**src/rtl/shift_pin_sout_fsm_if.sv**
```systemverilog
// Bundles the host-side control/data signals and the serial-transmit status
// of shift_pin_sout_fsm.
//   master : drives select, load, din, shift, clr_ovr; observes status
//   slave  : the transmitter itself (consumes controls, drives status)
// Signals:
//   select    - qualifies load, shift and clr_ovr
//   load      - write din into the holding register
//   din       - parallel word, index 0 is transmitted first
//   shift     - advance the serial output by one bit
//   clr_ovr   - clear the sticky overrun flag
//   sout      - serial data out (registered)
//   busy      - a word is being shifted out
//   hold_full - holding register occupied
//   done      - one-cycle pulse after the last bit of a word
//   overrun   - sticky, a load was dropped
interface shift_pin_sout_fsm_if #(
    parameter int WIDTH = 8
);
    logic               select;
    logic               load;
    logic [0:WIDTH-1]   din;
    logic               shift;
    logic               clr_ovr;
    logic               sout;
    logic               busy;
    logic               hold_full;
    logic               done;
    logic               overrun;

    modport master (
        output select, load, din, shift, clr_ovr,
        input  sout, busy, hold_full, done, overrun
    );

    modport slave (
        input  select, load, din, shift, clr_ovr,
        output sout, busy, hold_full, done, overrun
    );
endinterface

```
**src/rtl/shift_pin_sout_fsm.sv**
```systemverilog
// Parallel-in / serial-out transmitter with a one-word holding register.
// A word written into the holding register is moved into the shift register
// as soon as the shifter is free (IDLE) or on the final shift of the current
// word, giving gap-free back-to-back transmission. Bit index 0 leaves first.
// Ports:
//   clk   - sole clock, rising edge
//   reset - synchronous, active-high, dominates every other input
//   bus   - shift_pin_sout_fsm_if.slave (controls in, status out)
module shift_pin_sout_fsm #(
    parameter int WIDTH = 8
) (
    input  logic                 clk,
    input  logic                 reset,
    shift_pin_sout_fsm_if.slave  bus
);

    localparam int CNT_W = (WIDTH > 2) ? $clog2(WIDTH) : 1;
    localparam logic [CNT_W-1:0] CNT_LAST = CNT_W'(WIDTH - 1);

    typedef enum logic {
        ST_IDLE  = 1'b0,
        ST_SHIFT = 1'b1
    } state_t;

    state_t             state_q, state_d;
    logic [0:WIDTH-1]   hold_q, hold_d;
    logic [0:WIDTH-1]   shift_q, shift_d;
    logic [0:WIDTH-1]   shift_adv;
    logic [CNT_W-1:0]   cnt_q, cnt_d;
    logic               hold_full_q, hold_full_d;
    logic               busy_q, busy_d;
    logic               done_q, done_d;
    logic               overrun_q, overrun_d;

    logic               load_req;
    logic               shift_req;
    logic               last_shift;
    logic               xfer;
    logic               load_ok;
    logic               load_drop;

    // Shift toward index 0 so sout always presents shift_q[0]; zero fills in.
    genvar gi;
    generate
        for (gi = 0; gi < WIDTH - 1; gi++) begin : g_adv
            assign shift_adv[gi] = shift_q[gi + 1];
        end
    endgenerate
    assign shift_adv[WIDTH-1] = 1'b0;

    assign load_req   = bus.select & bus.load;
    assign shift_req  = bus.select & bus.shift;
    assign last_shift = (state_q == ST_SHIFT) && shift_req && (cnt_q == CNT_LAST);
    // The holding register empties whenever the shifter can take its word.
    assign xfer       = hold_full_q && ((state_q == ST_IDLE) || last_shift);
    // A load is only dropped when the holding register stays occupied.
    assign load_ok    = load_req && (!hold_full_q || xfer);
    assign load_drop  = load_req && hold_full_q && !xfer;

    always_comb begin
        state_d     = state_q;
        shift_d     = shift_q;
        cnt_d       = cnt_q;
        hold_d      = hold_q;
        hold_full_d = hold_full_q;
        done_d      = last_shift;
        overrun_d   = overrun_q;

        if (xfer) begin
            shift_d     = hold_q;
            cnt_d       = '0;
            state_d     = ST_SHIFT;
            hold_full_d = 1'b0;
        end else if (last_shift) begin
            shift_d = '0;
            cnt_d   = '0;
            state_d = ST_IDLE;
        end else if ((state_q == ST_SHIFT) && shift_req) begin
            shift_d = shift_adv;
            cnt_d   = cnt_q + 1'b1;
        end

        // Applied after the transfer so a same-cycle reload keeps hold_full set.
        if (load_ok) begin
            hold_d      = bus.din;
            hold_full_d = 1'b1;
        end

        // A drop in the same cycle as a clear leaves the flag set.
        if (load_drop) begin
            overrun_d = 1'b1;
        end else if (bus.select && bus.clr_ovr) begin
            overrun_d = 1'b0;
        end

        busy_d = (state_d == ST_SHIFT);
    end

    always_ff @(posedge clk) begin
        if (reset) begin
            state_q     <= ST_IDLE;
            shift_q     <= '0;
            hold_q      <= '0;
            cnt_q       <= '0;
            hold_full_q <= 1'b0;
            busy_q      <= 1'b0;
            done_q      <= 1'b0;
            overrun_q   <= 1'b0;
        end else begin
            state_q     <= state_d;
            shift_q     <= shift_d;
            hold_q      <= hold_d;
            cnt_q       <= cnt_d;
            hold_full_q <= hold_full_d;
            busy_q      <= busy_d;
            done_q      <= done_d;
            overrun_q   <= overrun_d;
        end
    end

    assign bus.sout      = shift_q[0];
    assign bus.busy      = busy_q;
    assign bus.hold_full = hold_full_q;
    assign bus.done      = done_q;
    assign bus.overrun   = overrun_q;

endmodule

```
**src/flat_wrapper.sv**
```systemverilog
// flat-port wrapper written by rule: the top's interface ports become plain ports
module shift_pin_sout_fsm_flat 
#(
    parameter int WIDTH = 8
)
  (clk, reset, bus_select, bus_load, bus_din, bus_shift, bus_clr_ovr, bus_sout, bus_busy, bus_hold_full, bus_done, bus_overrun);
  shift_pin_sout_fsm_if #(.WIDTH(WIDTH)) bus_i ();
  input  logic clk;
  input  logic reset;
  input wire logic [$bits(bus_i.select)-1:0] bus_select;
  input wire logic [$bits(bus_i.load)-1:0] bus_load;
  input wire logic [$bits(bus_i.din)-1:0] bus_din;
  input wire logic [$bits(bus_i.shift)-1:0] bus_shift;
  input wire logic [$bits(bus_i.clr_ovr)-1:0] bus_clr_ovr;
  output wire logic [$bits(bus_i.sout)-1:0] bus_sout;
  output wire logic [$bits(bus_i.busy)-1:0] bus_busy;
  output wire logic [$bits(bus_i.hold_full)-1:0] bus_hold_full;
  output wire logic [$bits(bus_i.done)-1:0] bus_done;
  output wire logic [$bits(bus_i.overrun)-1:0] bus_overrun;
  assign bus_i.select = bus_select;
  assign bus_i.load = bus_load;
  assign bus_i.din = bus_din;
  assign bus_i.shift = bus_shift;
  assign bus_i.clr_ovr = bus_clr_ovr;
  assign bus_sout = bus_i.sout;
  assign bus_busy = bus_i.busy;
  assign bus_hold_full = bus_i.hold_full;
  assign bus_done = bus_i.done;
  assign bus_overrun = bus_i.overrun;
  shift_pin_sout_fsm #(.WIDTH(WIDTH)) u_core (.clk(clk), .reset(reset), .bus(bus_i));
endmodule
```
**config.mk**
```make
export PLATFORM = asap7
export DESIGN_NAME = shift_pin_sout_fsm_flat
export DESIGN_NICKNAME = d
export VERILOG_FILES = /design/src/rtl/shift_pin_sout_fsm_if.sv /design/src/rtl/shift_pin_sout_fsm.sv /design/src/flat_wrapper.sv
export SDC_FILE = /design/constraint.sdc
export NUM_CORES = 1
export LEC_CHECK = 0
export BUFFER_PORTS_ARGS = -buffer_cell BUFx2_ASAP7_75t_R
export CAP_MARGIN = 10
export CORE_AREA = 1 1 8.3 8.5
export CORNER = TC
export CTS_BUF_LIST = BUFx4_ASAP7_75t_R BUFx8_ASAP7_75t_R BUFx16f_ASAP7_75t_R
export DETAILED_ROUTE_END_ITERATION = 10
export DIE_AREA = 0 0 9.3 9.5
export GPL_ROUTABILITY_DRIVEN = 0
export HOLD_SLACK_MARGIN = 12.0
export PLACE_DENSITY = 0.54
export SLEW_MARGIN = 20
export SYNTH_ARGS = -nofsm -noshare
export SYNTH_HDL_FRONTEND = slang
export SYNTH_SLANG_ARGS = --single-unit
```
**constraint.sdc**
```tcl
# times in ps, capacitances in fF
create_clock -name clk -period 261 [get_ports clk]
set_clock_uncertainty 10 [all_clocks]
set_input_delay 52.2 -clock clk [delete_from_list [all_inputs] [get_ports clk]]
set_output_delay 52.2 -clock clk [all_outputs]
set_load 2 [all_outputs]
```
**asap7_excerpts/config.mk**
```make
# Excerpt of asap7/config.mk
# The design's config.mk overrides what is set with ?=.
export DONT_USE_CELLS          = *x1p*_ASAP7* *xp*_ASAP7*
export DONT_USE_CELLS          += SDF* ICG*
export IO_PLACER_H             ?= M4
export IO_PLACER_V             ?= M5
export PLACE_DENSITY ?= 0.60
export MIN_ROUTING_LAYER       ?= M2
export MIN_CLK_ROUTING_LAYER   ?= M4
export MAX_ROUTING_LAYER       ?= M7
```
**asap7_excerpts/tech.lef**
```lef
# Excerpt of asap7/lef/asap7_tech_1x_201209.lef
LAYER M2
  TYPE ROUTING ;
  DIRECTION HORIZONTAL ;
  WIDTH 0.018 ;
  PITCH 0.045 0.036 ;
END M2
LAYER M3
  TYPE ROUTING ;
  DIRECTION VERTICAL ;
  PITCH 0.036 ;
  WIDTH 0.018 ;
END M3
LAYER M4
  TYPE ROUTING ;
  DIRECTION HORIZONTAL ;
  PITCH 0.048 ;
  WIDTH 0.024 ;
END M4
LAYER M5
  TYPE ROUTING ;
  DIRECTION VERTICAL ;
  PITCH 0.048 ;
  WIDTH 0.024 ;
END M5
LAYER M6
  TYPE ROUTING ;
  DIRECTION HORIZONTAL ;
  PITCH 0.064 ;
  WIDTH 0.032 ;
END M6
LAYER M7
  TYPE ROUTING ;
  DIRECTION VERTICAL ;
  PITCH 0.064 ;
  WIDTH 0.032 ;
  TYPE ROUTING ;
  DIRECTION VERTICAL ;
END M7
# Excerpt of asap7/lef/asap7sc7p5t_28_R_1x_220121a.lef
SITE asap7sc7p5t
  CLASS CORE ;
  SIZE 0.054 BY 0.270 ;
END asap7sc7p5t
```
**asap7_excerpts/setRC.tcl**
```tcl
# Excerpt of asap7/setRC.tcl
# Resistance in kohm and capacitance in fF, per um of wire. Final timing uses extracted values instead.
set_layer_rc -layer M2 -resistance 4.62311E-02 -capacitance 1.84542E-01
set_layer_rc -layer M3 -resistance 3.63251E-02 -capacitance 1.53955E-01
set_layer_rc -layer M4 -resistance 2.03083E-02 -capacitance 1.89434E-01
set_layer_rc -layer M5 -resistance 1.93005E-02 -capacitance 1.71593E-01
set_layer_rc -layer M6 -resistance 1.18619E-02 -capacitance 1.76146E-01
set_layer_rc -layer M7 -resistance 1.25311E-02 -capacitance 1.47030E-01
set_wire_rc -signal -resistance 3.23151E-02 -capacitance 1.73323E-01
set_wire_rc -clock -resistance 5.13971E-02 -capacitance 1.44549E-01
```
**asap7_excerpts/cells.lib**
```liberty
/* Parts of the Liberty data used for synthesis and timing (excerpt, values as in the source).
   Cells: for some kinds of gate, the type with the most total area after synthesis. It also covers
   part of the worst setup path after synthesis. Delay tables are given for some arcs of that path.
   Of an arc's conditions, only those that set its delay on the path are kept. All files have the
   units and conditions of the first. Other cells, attributes and tables are omitted. */
/* asap7/lib/NLDM/asap7sc7p5t_AO_RVT_TT_nldm_211120.lib.gz */
library (asap7sc7p5t_AO_RVT_TT_nldm_211120) {
  delay_model : table_lookup;
  capacitive_load_unit (1,ff);
  leakage_power_unit : "1pW";
  time_unit : "1ps";
  voltage_unit : "1V";
  nom_temperature : 25;
  nom_voltage : 0.7;
  operating_conditions (PVT_0P7V_25C) {
    process : 1;
    temperature : 25;
    voltage : 0.7;
  }
  lu_table_template (delay_template_7x7_x1) {
    variable_1 : input_net_transition;
    variable_2 : total_output_net_capacitance;
  }
  cell (AOI21x1_ASAP7_75t_R) {
    area : 0.11664;
    pin (Y) {
      direction : output;
      function : "(!A1 * !B) + (!A2 * !B)";
      timing () {
        related_pin : "B";
        timing_sense : negative_unate;
        timing_type : combinational;
        when : "(A1 * !A2)";
        cell_rise (delay_template_7x7_x1) {
          index_1 ("5, 10, 20, 40, 80, 160, 320");
          index_2 ("0.36, 0.72, 1.44, 2.88, 5.76, 11.52, 23.04");
          values ( \
            "8.80199, 10.2761, 13.1697, 18.8431, 30.0584, 52.3643, 96.8933", \
            "10.3047, 11.7541, 14.7002, 20.4118, 31.6265, 53.9589, 98.4339", \
            "13.0771, 14.8806, 17.9231, 23.5692, 34.8207, 57.2122, 101.641", \
            "16.8376, 19.17, 23.2923, 30.0869, 41.5055, 63.7484, 108.211", \
            "21.7051, 24.8988, 30.3837, 39.5375, 54.1464, 77.5279, 121.396", \
            "28.1571, 32.4026, 39.7459, 52.1511, 71.3536, 102.296, 149.052", \
            "36.7224, 42.3474, 52.0501, 68.4358, 94.4841, 135.466, 197.9" \
          );
        }
      }
    }
    pin (A1) {
      direction : input;
      capacitance : 1.11252;
    }
    pin (A2) {
      direction : input;
      capacitance : 0.963289;
    }
    pin (B) {
      direction : input;
      capacitance : 1.13437;
    }
  }
  cell (AOI221x1_ASAP7_75t_R) {
    area : 0.20412;
    leakage_power () {
      value : 109.734;
    }
    pin (Y) {
      direction : output;
      function : "(!A1 * !B1 * !C) + (!A1 * !B2 * !C) + (!A2 * !B1 * !C) + (!A2 * !B2 * !C)";
    }
    pin (A1) {
      direction : input;
      capacitance : 0.882277;
    }
    pin (A2) {
      direction : input;
      capacitance : 0.835462;
    }
    pin (B1) {
      direction : input;
      capacitance : 0.88196;
    }
    pin (B2) {
      direction : input;
      capacitance : 0.841105;
    }
    pin (C) {
      direction : input;
      capacitance : 0.869254;
    }
  }
}
/* asap7/lib/NLDM/asap7sc7p5t_OA_RVT_TT_nldm_211120.lib.gz */
library (asap7sc7p5t_OA_RVT_TT_nldm_211120) {
  lu_table_template (delay_template_7x7_x1) {
    variable_1 : input_net_transition;
    variable_2 : total_output_net_capacitance;
  }
  cell (OA211x2_ASAP7_75t_R) {
    area : 0.11664;
    leakage_power () {
      value : 158.446;
    }
    pin (Y) {
      direction : output;
      function : "(A1 * B * C) + (A2 * B * C)";
      timing () {
        related_pin : "A2";
        timing_sense : positive_unate;
        timing_type : combinational;
        cell_fall (delay_template_7x7_x1) {
          index_1 ("5, 10, 20, 40, 80, 160, 320");
          index_2 ("1.44, 2.88, 5.76, 11.52, 23.04, 46.08, 92.16");
          values ( \
            "31.5578, 35.5282, 41.8861, 52.5695, 72.0952, 109.872, 184.95", \
            "32.887, 36.8456, 43.1907, 53.945, 73.4635, 111.245, 186.321", \
            "35.7935, 39.7477, 46.1009, 56.8596, 76.3913, 114.163, 189.254", \
            "42.454, 46.3592, 52.7151, 63.1819, 82.8913, 120.75, 195.743", \
            "53.2941, 57.3994, 63.9327, 74.7721, 94.315, 132.015, 206.982", \
            "68.507, 72.948, 79.8174, 90.9587, 110.754, 148.618, 223.711", \
            "90.3945, 95.163, 102.684, 114.278, 134.36, 172.45, 247.637" \
          );
        }
      }
    }
    pin (A1) {
      direction : input;
      capacitance : 0.488092;
    }
    pin (A2) {
      direction : input;
      capacitance : 0.516908;
    }
    pin (B) {
      direction : input;
      capacitance : 0.393812;
    }
    pin (C) {
      direction : input;
      capacitance : 0.404454;
    }
  }
}
/* asap7/lib/NLDM/asap7sc7p5t_SEQ_RVT_TT_nldm_220123.lib */
library (asap7sc7p5t_SEQ_RVT_TT_nldm_220123) {
  lu_table_template (delay_template_7x7) {
    variable_1 : input_net_transition;
    variable_2 : total_output_net_capacitance;
  }
  cell (DFFHQNx1_ASAP7_75t_R) {
    area : 0.2916;
    leakage_power () {
      value : 229.737;
    }
    pin (QN) {
      direction : output;
      function : "IQN";
      timing () {
        related_pin : "CLK";
        timing_sense : non_unate;
        timing_type : rising_edge;
        cell_fall (delay_template_7x7) {
          index_1 ("5, 10, 20, 40, 80, 160, 320");
          index_2 ("0.72, 1.44, 2.88, 5.76, 11.52, 23.04, 46.08");
          values ( \
            "45.3965, 50.6291, 58.9449, 71.3712, 92.0028, 130.155, 205.035", \
            "47.1353, 52.3665, 60.6831, 73.1098, 93.7363, 131.906, 206.78", \
            "50.4067, 55.6394, 63.9543, 76.3841, 97.0178, 135.181, 210.049", \
            "56.0443, 61.2689, 69.5821, 82.014, 102.663, 140.816, 215.688", \
            "63.7522, 69.0054, 77.3232, 89.7627, 110.403, 148.556, 223.446", \
            "74.2208, 79.4393, 87.7537, 100.194, 120.85, 159.017, 233.905", \
            "88.24, 93.4425, 101.744, 114.199, 134.848, 173.039, 247.907" \
          );
        }
      }
    }
    pin (CLK) {
      direction : input;
      capacitance : 0.474736;
    }
    pin (D) {
      direction : input;
      capacitance : 0.558822;
    }
    ff (IQN,IQNN) {
      clocked_on : "CLK";
      next_state : "!D";
    }
  }
}
```
**Cells and area after synthesis, for the excerpt's cell types**

Cells by type:

| library cell | number | area of all instances (µm²) |
|---|---|---|
| DFFHQNx1 | 23 | 6.707 |
| AOI221x1 | 7 | 1.429 |
| OA211x2 | 9 | 1.050 |
| AOI21x1 | 3 | 0.350 |
| types not in the excerpt (20) | 59 | 5.701 |
| total | 101 | 15.236 |

**Slew, load and delay along the worst setup path after synthesis**

Ideal clock, no wire load.

- Path kind: reg2reg
- Clock arrival at the launching flip-flop: 0.0 ps

Arc by arc:

| library cell | pins | edges | input transition (ps) | fanout | output load (fF) | cell delay (ps) |
|---|---|---|---|---|---|---|
| DFFHQNx1 | CLK to QN | rise to fall | 0.0 | 1 | 1.20 | 47.2 |
| BUFx6f | A to Y | fall to fall | 22.9 | 8 | 5.60 | 24.2 |
| OA211x2 | A2 to Y | fall to fall | 11.3 | 1 | 1.13 | 32.4 |
| AOI21x1 | B to Y | fall to rise | 14.5 | 7 | 7.13 | 38.4 |
| BUFx6f | A to Y | rise to rise | 67.7 | 10 | 6.11 | 32.2 |
| NAND2x1 | B to Y | rise to fall | 15.1 | 1 | 0.39 | 8.0 |
| OA211x2 | B to Y | fall to fall | 8.4 | 1 | 0.56 | 33.8 |

- Data arrival time: 216.4 ps
- Required time: 244.2 ps
- Slack: 27.9 ps

==> results.ini <==
[worst_setup_path]
r2r_start=u_core.cnt_q[0]
cp.depth=4
critPathSlowestCell=DFFHQNx1
critPathLaunch=u_core.cnt_q[0]
worst-r2r-setup-slack_ps=31
max_stage_delay_ps=69
crit_fanout=11
path_delay_family=compound AO/OA/AOI/OAI gates
worstSetupEndpoint=u_core.shift_q[7]
r2r-end=u_core.shift_q[7]
rr_worst_depth=4
cp_num_buf_inv=0
startpoint_type=flop
critical_path_required_ps=293
endpoint_kind=flop
crit_arrival_ps=261
path_cells=NOR3x1 -> AOI21x1 -> OA33x2 -> NOR2x1
path_class=reg2reg

[sta]
worstMarginPinSlew_ps=74.6
min_period_over_period_pct=88.0
tns_ps=0
setup_viol=0
clock.fmax_mhz=4350
period_minus_slack_ps=230
rsz0062_at_grt=no
final_hold_viol_count=0
drv_slew=0
slew-limit-headroom_pct=76.7

[cells_and_area]
stdcell_area_sq_um=18.2
area_growth_pct=19.4
layout_commonest_cell=DFFHQNx1
final_cell_mix=23 x DFFHQNx1, 18 x BUFx2, 10 x NAND2x1
drive_above_1_share_pct=40.8
fin_nets=135
fillers=266
antenna_cells=0

[detailed_routing]
remaining_drc_errors=0
drt-total-wl_microns=265
detail_route.wl_per_cell_microns=1.52
ant_nets=0
vias_per_cell=5.95
drt_iter0_markers=22
first_pass_iters=3
vias=1035

[placement]
io_buffers=18
postPlaceCellArea_sq_um=17.8
hpwl_microns=194

[clock_tree]
clock_path_buffers=2
worstSkewPairLatency_ps=53
cts_resized=0
cts_tree=done
clk_pin_slew_ps=24
cts_buffers=3
clock-sinks=23
clk_root_buffer_cell=BUFx4
htreeDepth=1
postCtsSetupBuffers=0
holdBufCountCts=0

[yosys]
synth_top_area_share_pct=44.0
synthCells=101
syn_area_sq_um=15.2
synth_area_leaders=DFFHQNx1 44%, AOI221x1 9.4%, OA211x2 6.9%, OA22x2 6.7%, NAND2x1 5.7%
synth_seq_cells=23
yosys_warnings=1
yosysUniqueCellTypes=24
synth_seq_area_share_pct=44.0
synth_top_area_cell=DFFHQNx1
syn_avg_cell_area_sq_um=0.151
syn-num-nets=115

[floorplan]
rows=27
coreArea_sq_um=52.8
io_pins=19
initial_core_util_pct=28.9
die-area_sq_um=88.4
die_width_microns=9.30
fp.dieH_microns=9.50

[flow_run]
maxCapViolCount=0

[global_routing]
grt_max_degree=17
track_usage_pct=3.84
grt_overflow=0
grt_pass1_wl_microns=440
grt_pass1_vias=1045

[power]
p_leak_nw=14.1
p_total_mw=0.201
p_per_area_nw_per_um2=11100
peakVddDrop_v=0.00191

[hold_path]
hold_path.class=in2reg

[outcome]
status=finished clean

## Yosys cell counts
cell type / number
BUFx2: 3
OR4x1: 1
AND2x2: 4
BUFx3: 1
INVx1: 5
AOI221x1: 7
AND4x1: 1
NAND2x1: 10
NOR3x1: 1
OA22x2: 7
AND3x1: 4
XOR2x2: 1
NOR2x1: 4
INVx2: 1
AO32x1: 1
DFFHQNx1: 23
OA21x2: 1
BUFx6f: 2
AOI21x1: 3
OA211x2: 9
OR3x1: 8
OAI21x1: 1
AO21x1: 2
OA33x2: 1
## state kept, by name, summed over array words and instances, names as in the netlist
name                  count
u_core.bus.hold_full      1
u_core.shift_q            8
u_core.cnt_q              3
u_core.state_q            1
u_core.hold_q             8
u_core.bus.done           1
u_core.bus.overrun        1
## routing by layer
metal  wire (microns)  part of all wire (%)  GRT usage, %
M7                  0                     0             0
M6                  0                     0             0
M5                 12                   4.5          1.57
M4                 18                   6.8          1.61
M3                129                    49          7.50
M2                105                    40          8.02
## tightest hold or removal path, stage by stage
cell,delay [ps]
BUFx2,14
AOI21x1,8
AO21x1,19
## worst min path at each step
stage               cells after the start         startpoint  slack, ps            endpoint
floorplan                               1  u_core.shift_q[1]         49   u_core.shift_q[1]
global placement                        1  u_core.shift_q[2]         51   u_core.shift_q[2]
detailed placement                      1  u_core.shift_q[2]         51   u_core.shift_q[2]
CTS                                     3        bus_clr_ovr         14  u_core.bus.overrun
global route                            3        bus_clr_ovr         15  u_core.bus.overrun
finish                                  3        bus_clr_ovr         15  u_core.bus.overrun
## metrics by stage
step	std cells	util, %	worst slack [ps]	hold WS [ps]
after global routing	174	34.5	23.6	14.5
after CTS	174	34.5	30.5	14.4
final	174	34.5	31.3	14.8
after floorplan	101	-	27.9	48.8
after detailed placement	170	33.7	27.6	50.7
after global placement	170	33.7	29.1	51.2
## area by class of cell
| cell class | count | area, sq um | share of cell area (%) |
|---|---|---|---|
| clock buffer | 4 | 0.408 | 2.24 |
| tap | 54 | 1.57 | 8.65 |
| sequential | 23 | 6.71 | 36.9 |
| multi-input combinational | 66 | 7.65 | 42.1 |
| timing repair buffer | 21 | 1.57 | 8.65 |
| inverter | 6 | 0.277 | 1.52 |
## cell families (layout without fill, tap and decap cells)
kind of cell / count (synthesis) / count (layout) / share of synthesized area, %
compound gates: 32 / 32 / 29.6
xor+xnor: 1 / 1 / 1.05
simple gates: 33 / 33 / 19.6
buf+inv: 12 / 31 / 5.74
flops: 23 / 23 / 44.0
## power breakdown
part           switching [mW]  leakage (nW)  internal, mW
sequential            0.00411          5.13         0.111
combinational          0.0140          8.53        0.0132
clock                  0.0312         0.477        0.0277
(Power assumes the default switching activity.)
